## src/rtl/fb_mem_arbiter_if.sv

```systemverilog
// Requester-side and Avalon-MM signals of the frame-buffer arbiter.
// The arbiter takes the master modport; the requesters plus memory sit on the slave modport.
interface fb_mem_arbiter_if #(
    parameter int ADDR_W = 32,
    parameter int DATA_W = 16
);
    logic [2:0]          req;
    logic                urgent;
    logic [2:0]          req_we;
    logic [3*ADDR_W-1:0] req_addr;
    logic [3*7-1:0]      req_len;
    logic [3*DATA_W-1:0] req_wdata;
    logic [2:0]          gnt;
    logic [2:0]          wr_ack;
    logic [2:0]          rd_valid;
    logic [DATA_W-1:0]   rd_data;
    logic                busy;
    logic [ADDR_W-1:0]   avm_address;
    logic                avm_read;
    logic                avm_write;
    logic [DATA_W-1:0]   avm_writedata;
    logic [6:0]          avm_burstcount;
    logic                avm_waitrequest;
    logic [DATA_W-1:0]   avm_readdata;
    logic                avm_readdatavalid;

    modport master (
        input  req, urgent, req_we, req_addr, req_len, req_wdata,
        input  avm_waitrequest, avm_readdata, avm_readdatavalid,
        output gnt, wr_ack, rd_valid, rd_data, busy,
        output avm_address, avm_read, avm_write, avm_writedata, avm_burstcount
    );

    modport slave (
        output req, urgent, req_we, req_addr, req_len, req_wdata,
        output avm_waitrequest, avm_readdata, avm_readdatavalid,
        input  gnt, wr_ack, rd_valid, rd_data, busy,
        input  avm_address, avm_read, avm_write, avm_writedata, avm_burstcount
    );
endinterface

```

## src/rtl/fb_mem_arbiter.sv

```systemverilog
// Three-way frame-buffer arbiter (scanout/raster/CPU) onto one Avalon-MM burst master; FB_ARB_AGE_EN adds starvation ageing.
// Latency: req seen in IDLE -> gnt and avm command next cycle; re-arbitration the cycle after the last beat.
// Backpressure: avm_waitrequest freezes the command and wr_ack; read beats follow avm_readdatavalid.
module fb_mem_arbiter #(
    parameter int ADDR_W    = 32,
    parameter int DATA_W    = 16,
    parameter int MAX_BURST = 8,
    parameter int AGE_LIMIT = 64
) (
    input  logic             clk,
    input  logic             reset,
    fb_mem_arbiter_if.master bus
);
    typedef enum logic [1:0] {IDLE, CMD, RDWAIT} state_t;

    state_t            state_q, state_d;
    logic [1:0]        last_q, last_d;      // last winner; doubles as the current owner
    logic [ADDR_W-1:0] addr_q, addr_d;
    logic              we_q, we_d;
    logic [6:0]        len_q, len_d;
    logic [6:0]        cnt_q, cnt_d;
    logic [1:0]        win;
    logic              win_vld;
    logic [2:0]        own_oh;

    logic [ADDR_W-1:0] addr_a  [3];
    logic [6:0]        len_a   [3];
    logic [DATA_W-1:0] wdata_a [3];

    always_comb begin
        for (int i = 0; i < 3; i++) begin
            addr_a[i]  = bus.req_addr[i*ADDR_W +: ADDR_W];
            len_a[i]   = bus.req_len[i*7 +: 7];
            wdata_a[i] = bus.req_wdata[i*DATA_W +: DATA_W];
        end
    end

    function automatic logic [6:0] clamp_len(input logic [6:0] l);
        if (l == 7'd0)
            return 7'd1;
        if (l > 7'(MAX_BURST))
            return 7'(MAX_BURST);
        return l;
    endfunction

    assign own_oh = 3'b001 << last_q;

`ifdef FB_ARB_AGE_EN
    localparam int AGE_W = $clog2(AGE_LIMIT + 1);
    logic [AGE_W-1:0] age_q [3];
    logic [2:0]       aged;

    always_comb begin
        for (int i = 0; i < 3; i++)
            aged[i] = bus.req[i] && (age_q[i] >= AGE_W'(AGE_LIMIT));
    end

    // Counts only cycles spent waiting: cleared while not requesting, when winning, or while owning.
    always_ff @(posedge clk) begin
        for (int i = 0; i < 3; i++) begin
            if (reset || !bus.req[i]
                || (state_q != IDLE && last_q == 2'(i))
                || (state_q == IDLE && win_vld && win == 2'(i)))
                age_q[i] <= '0;
            else if (age_q[i] != AGE_W'(AGE_LIMIT))
                age_q[i] <= age_q[i] + AGE_W'(1);
        end
    end
`endif

    always_comb begin
        win_vld = |bus.req;
        case (last_q)
            2'd0:    win = bus.req[1] ? 2'd1 : (bus.req[2] ? 2'd2 : 2'd0);
            2'd1:    win = bus.req[2] ? 2'd2 : (bus.req[0] ? 2'd0 : 2'd1);
            default: win = bus.req[0] ? 2'd0 : (bus.req[1] ? 2'd1 : 2'd2);
        endcase
`ifdef FB_ARB_AGE_EN
        if (aged[0])
            win = 2'd0;
        else if (aged[1])
            win = 2'd1;
        else if (aged[2])
            win = 2'd2;
`endif
        if (bus.urgent && bus.req[0])
            win = 2'd0;
    end

    always_comb begin
        state_d            = state_q;
        last_d             = last_q;
        addr_d             = addr_q;
        we_d               = we_q;
        len_d              = len_q;
        cnt_d              = cnt_q;
        bus.gnt            = 3'b000;
        bus.wr_ack         = 3'b000;
        bus.rd_valid       = 3'b000;
        bus.rd_data        = '0;
        bus.busy           = (state_q != IDLE);
        bus.avm_address    = '0;
        bus.avm_read       = 1'b0;
        bus.avm_write      = 1'b0;
        bus.avm_writedata  = '0;
        bus.avm_burstcount = 7'd0;
        case (state_q)
            IDLE: begin
                if (win_vld) begin
                    state_d = CMD;
                    last_d  = win;
                    addr_d  = addr_a[win];
                    we_d    = bus.req_we[win];
                    len_d   = clamp_len(len_a[win]);
                    cnt_d   = 7'd0;
                end
            end
            CMD: begin
                bus.gnt            = own_oh;
                bus.avm_address    = addr_q;
                bus.avm_burstcount = len_q;
                if (we_q) begin
                    bus.avm_write     = 1'b1;
                    bus.avm_writedata = wdata_a[last_q];
                    if (!bus.avm_waitrequest) begin
                        bus.wr_ack = own_oh;
                        cnt_d      = cnt_q + 7'd1;
                        if (cnt_q == len_q - 7'd1)
                            state_d = IDLE;
                    end
                end else begin
                    bus.avm_read = 1'b1;
                    if (!bus.avm_waitrequest)
                        state_d = RDWAIT;
                end
            end
            RDWAIT: begin
                bus.gnt = own_oh;
                if (bus.avm_readdatavalid) begin
                    bus.rd_valid = own_oh;
                    bus.rd_data  = bus.avm_readdata;
                    cnt_d        = cnt_q + 7'd1;
                    if (cnt_q == len_q - 7'd1)
                        state_d = IDLE;
                end
            end
            default: state_d = IDLE;
        endcase
    end

    always_ff @(posedge clk) begin
        if (reset) begin
            state_q <= IDLE;
            last_q  <= 2'd2;
            addr_q  <= '0;
            we_q    <= 1'b0;
            len_q   <= 7'd0;
            cnt_q   <= 7'd0;
        end else begin
            state_q <= state_d;
            last_q  <= last_d;
            addr_q  <= addr_d;
            we_q    <= we_d;
            len_q   <= len_d;
            cnt_q   <= cnt_d;
        end
    end
endmodule

```

## src/flat_wrapper.sv

```systemverilog
// flat-port wrapper written by rule: the top's interface ports become plain ports
module fb_mem_arbiter_flat 
#(
    parameter int ADDR_W    = 32,
    parameter int DATA_W    = 16,
    parameter int MAX_BURST = 8,
    parameter int AGE_LIMIT = 64
)
  (clk, reset, bus_req, bus_urgent, bus_req_we, bus_req_addr, bus_req_len, bus_req_wdata, bus_avm_waitrequest, bus_avm_readdata, bus_avm_readdatavalid, bus_gnt, bus_wr_ack, bus_rd_valid, bus_rd_data, bus_busy, bus_avm_address, bus_avm_read, bus_avm_write, bus_avm_writedata, bus_avm_burstcount);
  fb_mem_arbiter_if #(.ADDR_W(ADDR_W), .DATA_W(DATA_W)) bus_i ();
  input  logic clk;
  input  logic reset;
  input wire logic [$bits(bus_i.req)-1:0] bus_req;
  input wire logic [$bits(bus_i.urgent)-1:0] bus_urgent;
  input wire logic [$bits(bus_i.req_we)-1:0] bus_req_we;
  input wire logic [$bits(bus_i.req_addr)-1:0] bus_req_addr;
  input wire logic [$bits(bus_i.req_len)-1:0] bus_req_len;
  input wire logic [$bits(bus_i.req_wdata)-1:0] bus_req_wdata;
  input wire logic [$bits(bus_i.avm_waitrequest)-1:0] bus_avm_waitrequest;
  input wire logic [$bits(bus_i.avm_readdata)-1:0] bus_avm_readdata;
  input wire logic [$bits(bus_i.avm_readdatavalid)-1:0] bus_avm_readdatavalid;
  output wire logic [$bits(bus_i.gnt)-1:0] bus_gnt;
  output wire logic [$bits(bus_i.wr_ack)-1:0] bus_wr_ack;
  output wire logic [$bits(bus_i.rd_valid)-1:0] bus_rd_valid;
  output wire logic [$bits(bus_i.rd_data)-1:0] bus_rd_data;
  output wire logic [$bits(bus_i.busy)-1:0] bus_busy;
  output wire logic [$bits(bus_i.avm_address)-1:0] bus_avm_address;
  output wire logic [$bits(bus_i.avm_read)-1:0] bus_avm_read;
  output wire logic [$bits(bus_i.avm_write)-1:0] bus_avm_write;
  output wire logic [$bits(bus_i.avm_writedata)-1:0] bus_avm_writedata;
  output wire logic [$bits(bus_i.avm_burstcount)-1:0] bus_avm_burstcount;
  assign bus_i.req = bus_req;
  assign bus_i.urgent = bus_urgent;
  assign bus_i.req_we = bus_req_we;
  assign bus_i.req_addr = bus_req_addr;
  assign bus_i.req_len = bus_req_len;
  assign bus_i.req_wdata = bus_req_wdata;
  assign bus_i.avm_waitrequest = bus_avm_waitrequest;
  assign bus_i.avm_readdata = bus_avm_readdata;
  assign bus_i.avm_readdatavalid = bus_avm_readdatavalid;
  assign bus_gnt = bus_i.gnt;
  assign bus_wr_ack = bus_i.wr_ack;
  assign bus_rd_valid = bus_i.rd_valid;
  assign bus_rd_data = bus_i.rd_data;
  assign bus_busy = bus_i.busy;
  assign bus_avm_address = bus_i.avm_address;
  assign bus_avm_read = bus_i.avm_read;
  assign bus_avm_write = bus_i.avm_write;
  assign bus_avm_writedata = bus_i.avm_writedata;
  assign bus_avm_burstcount = bus_i.avm_burstcount;
  fb_mem_arbiter #(.ADDR_W(ADDR_W), .DATA_W(DATA_W), .MAX_BURST(MAX_BURST), .AGE_LIMIT(AGE_LIMIT)) u_core (.clk(clk), .reset(reset), .bus(bus_i));
endmodule
```

## config.mk

```make
export PLATFORM = asap7
export DESIGN_NAME = fb_mem_arbiter_flat
export DESIGN_NICKNAME = d
export VERILOG_FILES = /design/src/rtl/fb_mem_arbiter_if.sv /design/src/rtl/fb_mem_arbiter.sv /design/src/flat_wrapper.sv
export SDC_FILE = /design/constraint.sdc
export NUM_CORES = 1
export LEC_CHECK = 0
export BUFFER_PORTS_ARGS = -buffer_cell BUFx4_ASAP7_75t_R
export CORE_ASPECT_RATIO = 0.9
export CORE_UTILIZATION = 29
export CORNER = WC
export DETAILED_ROUTE_END_ITERATION = 10
export GPL_ROUTABILITY_DRIVEN = 0
export GPL_TIMING_DRIVEN = 0
export PLACE_DENSITY = 0.56
export SLEW_MARGIN = 30
export SYNTH_ARGS = -nofsm -noshare
export SYNTH_HDL_FRONTEND = slang
export SYNTH_SLANG_ARGS = --single-unit
```

## constraint.sdc

```tcl
# times in ps, capacitances in fF
create_clock -name clk -period 530 [get_ports clk]
set_input_delay 26.5 -clock clk [delete_from_list [all_inputs] [get_ports clk]]
set_output_delay 26.5 -clock clk [all_outputs]
set_load 1 [all_outputs]
```

==> impl_metrics.py <==
metrics = {
    "route": {
        "wl_per_cell_um": 2.169,
        "drt_first_iter_violations": 111,
        "drt_pre_antenna_iters": 6,
        "route.antenna.remaining_nets": 0,
        "routed_wire_length_mm": 2.115,
        "vias": 6239,
        "remaining_drc_errors": 0,
        "route.detailed.vias_per_inst": 6.399,
    },
    "timing": {
        "hold_ws_ps": 15.96,
        "worst_slew_pin_tran_ps": 109.6,
        "final_min_period_over_clock_period_pct": 97.07,
        "setup_total_negative_slack_ps": 0,
        "worst_slack_ps": 15.51,
        "hold_violations": 0,
        "skew_ps": 4.926,
        "fmaxAchievable_mhz": 1944,
        "unrepaired_setup_endpoints_after_global_routing": "false",
        "finalSetupViolCount": 0,
        "clock_period_minus_worst_slack_ps": 514.5,
        "maxSlewViolCount": 0,
        "maxSlewHeadroom_pct": 65.74,
    },
    "power": {
        "cellLeakagePower_nw": 1523,
        "vdd_ir_drop_max_v": 0.001630,
        "power.density_nw_per_um2": 5084,
    },
    "clocking": {
        "tritoncts": "done",
        "clock-root-buffer": "BUFx4_ASAP7_75t_R",
        "clk-insertion-delay-late_ps": 88,
        "clock_edge_transition_at_the_registers_on_the_reported_setup_and_hold_paths_ps": 42,
        "cts.sink_count": 48,
        "cts_inserted_buffers": 5,
        "clock_tree.buffer_depth": 2,
        "cts.htree.levels": 2,
    },
    "worst_setup_path": {
        "cp_data_required_time_ps": 600,
        "criticalPathCategory": "register to register",
        "worstPathArrival_ps": 585,
        "slowest_library_cell_on_the_worst_path": "DFFHQNx1_ASAP7_75t_R",
        "end_kind": "register",
        "critical_path.reg2reg.endpoint": "u_core.len_q[1]$_SDFFE_PP0P_",
        "reg2regPathDepth": 10,
        "max_stage_delay_ps": 99,
        "critPathMaxFanout": 10,
        "regToRegSetupSlack_ps": 16,
        "reg2reg_from": "u_core.last_q[0]$_SDFFE_PP0P_",
        "cp_cell_sequence": "BUFx3 -> BUFx3 -> OA211x2 -> OR3x1 -> BUFx6f -> BUFx12f -> NAND2x1 -> AND4x2 -> AO32x1 -> BUFx2",
        "cp-start-kind": "register",
        "crit_path_frequent_cell": "BUFx3_ASAP7_75t_R",
    },
    "die": {
        "floorplan.die.width_um": 17.53,
        "floorplan.initialDensity_pct": 29.50,
        "placement_rows": 51,
        "vertical_die_dimension_um": 15.98,
        "floorplan.die_area_um2": 280.1,
        "core-area_um2": 213.4,
        "num_io_pins": 275,
    },
    "finish": {
        "layout-drive-gt1-share_pct": 63.80,
        "number_of_standard_cells_in_the_final_layout_excluding_fillers": 975,
        "fill_cells": 1156,
        "flow.area_growth_from_synthesis_pct": 51.25,
        "antenna_diodes": 0,
        "finish.net_count": 1064,
    },
    "grt": {
        "number_of_global_route_vias_before_repair": 6252,
        "grt_use_total_pct": 9.020,
        "grt_overflow_total": 0,
        "pin_count_of_the_biggest_net_entering_global_routing": 16,
        "wire_length_of_the_first_global_routing_pass_mm": 3.203,
    },
    "placed_design": {
        "worst_slack_placed_ps": 14.01,
        "numPortBuffers": 270,
        "placedCellCount": 962,
        "dp_hpwl_mm": 1.767,
    },
    "worst_hold_path": {
        "hp-start": "bus_avm_readdatavalid",
        "timing.hold.worst_path_depth": 4,
        "hold-path-endpoint": "u_core.state_q[1]$_SDFFE_PP0P_",
        "holdCritPathClass": "primary input to register",
    },
    "yosys": {
        "postSynthRegisterBits": 48,
        "synthesis.instances": 588,
        "ys_async_sr_fraction_pct": 0,
        "netlist_area_um2": 62.96,
        "syn_area_per_cell_um2": 0.1071,
        "synth_warnings": 1,
        "synth.lib_cells_used.distinct": 34,
        "yosysSeqAreaShare_pct": 22.23,
        "dominantRegCellSynth": "DFFHQNx1_ASAP7_75t_R",
    },
    "run_status": {
        "run_status": "complete, no violations",
    },
    "flow_run": {
        "maxCapViolations": 0,
    },
}
## registers in the layout, summed over array words and instances (netlist names)
name,flops
u_core.cnt_q,7
u_core.state_q,2
u_core.we_q,1
u_core.last_q,2
u_core.len_q,4
u_core.addr_q,32
## power by group
part           total [mW]  internal, mW  leakage (nW)  switching, mW
registers           0.126         0.119           131        0.00733
clock network      0.0645        0.0350          23.5         0.0295
logic               0.293         0.168          1370          0.124
## worst max path at each step
stage | cells past startpoint | slack (ps) | from | end
detailed placement | 8 | 14 | u_core.last_q[0]$_SDFFE_PP0P_ | u_core.len_q[1]$_SDFFE_PP0P_
finish | 10 | 16 | u_core.last_q[0]$_SDFFE_PP0P_ | u_core.len_q[1]$_SDFFE_PP0P_
global route | 10 | 0.1 | u_core.last_q[0]$_SDFFE_PP0P_ | u_core.len_q[1]$_SDFFE_PP0P_
floorplan | 8 | 65 | u_core.last_q[0]$_SDFFE_PP0P_ | u_core.len_q[1]$_SDFFE_PP0P_
CTS | 9 | 4 | u_core.last_q[0]$_SDFFE_PP0P_ | u_core.len_q[1]$_SDFFE_PP0P_
global placement | 8 | 17 | u_core.last_q[0]$_SDFFE_PP0P_ | u_core.len_q[1]$_SDFFE_PP0P_
## synthesized netlist by cell type (2+ instances only)
cell type | n | area share [%]
NOR2x1_ASAP7_75t_R | 9 | 1.3
DFFHQNx1_ASAP7_75t_R | 48 | 22
BUFx2_ASAP7_75t_R | 55 | 6.4
XNOR2x2_ASAP7_75t_R | 3 | 0.76
NAND3x1_ASAP7_75t_R | 2 | 0.51
AO32x1_ASAP7_75t_R | 35 | 6.5
OR4x1_ASAP7_75t_R | 6 | 0.97
XOR2x2_ASAP7_75t_R | 3 | 0.76
OA31x2_ASAP7_75t_R | 3 | 1.0
OR2x2_ASAP7_75t_R | 37 | 5.1
NAND2x1_ASAP7_75t_R | 10 | 1.4
AND2x2_ASAP7_75t_R | 125 | 17
AO21x1_ASAP7_75t_R | 26 | 3.6
AND4x1_ASAP7_75t_R | 7 | 1.1
AND3x1_ASAP7_75t_R | 51 | 7.1
OR3x1_ASAP7_75t_R | 42 | 5.8
AOI211x1_ASAP7_75t_R | 3 | 0.83
AO22x1_ASAP7_75t_R | 17 | 3.5
BUFx12f_ASAP7_75t_R | 4 | 1.7
OA211x2_ASAP7_75t_R | 7 | 1.3
OA21x2_ASAP7_75t_R | 4 | 0.65
BUFx3_ASAP7_75t_R | 27 | 3.8
AOI21x1_ASAP7_75t_R | 3 | 0.56
AND5x1_ASAP7_75t_R | 2 | 0.37
INVx1_ASAP7_75t_R | 50 | 3.5
## layer usage
metal  vias up  routed length [um]  track usage, %
M6           0                   0               0
M7           -                   0               0
M1        2525                   -               -
M2        3063                 758           18.42
M3         461                 896           16.24
M5           2                 193           4.844
M4         188                 267           5.105
## cell type report
type	count	area [um^2]	area share, %
tie cells	3	0.1312	0.1378
clock inverters	1	0.07290	0.07656
multi-input cells	401	39.07	41.04
well taps	102	2.974	3.124
clock buffers	7	1.152	1.210
plain buffers	86	7.509	7.885
inverters	51	2.289	2.404
repair buffers	276	28.02	29.43
flip-flops and latches	48	14.00	14.70
## layout by cell type (no fill, tap or decap), drive strengths merged, types with 2 or more instances in the layout
| cell | n |
|---|---|
| AND3 | 51 |
| XNOR2 | 3 |
| AO22 | 17 |
| AO21 | 26 |
| OA211 | 7 |
| AND4 | 7 |
| TIELO | 3 |
| AOI211 | 3 |
| BUF | 369 |
| AND2 | 126 |
| OR4 | 6 |
| NAND2 | 10 |
| OA31 | 3 |
| AOI21 | 3 |
| NOR2 | 9 |
| OR3 | 42 |
| INV | 52 |
| DFFHQN | 48 |
| AND5 | 2 |
| OA21 | 4 |
| NAND3 | 2 |
| OR2 | 37 |
| XOR2 | 3 |
| AO32 | 35 |
## critical path: cells and delay by family (launching register included)
family,cells,cell delay [ps]
AND/OR/NAND/NOR,3,134
flip-flops,1,99
AO/OA/AOI/OAI,2,91
buffers and inverters,5,168
## what timing repair did
item                                   CTS  global route
gates resized for setup                  0             2
hold buffers                             3             0
setup buffers                            3             0
setup endpoints to repair                7             8
endpoints found under the hold margin    4             0
## through the flow
stage	cell area [um^2]	utilization (%)	power [mW]
after floorplan	63.04	-	0.3384
after global routing	95.22	44.62	0.5045
after detailed placement	93.57	43.85	0.4229
after CTS	95.27	44.64	0.4882
final	95.22	44.62	0.4841
after global placement	93.57	43.85	0.4201
## cell families (layout without fill, tap and decap cells)
family	count (synthesis)	count (layout)	share of synthesized area, %
AND/OR/NAND/NOR	293	293	41.48
flip-flops	48	48	22.23
XOR/XNOR	6	6	1.528
buffers and inverters	138	421	15.66
other	1	3	0.06948
AO/OA/AOI/OAI	102	102	19.04
(Power assumes the default switching activity.)
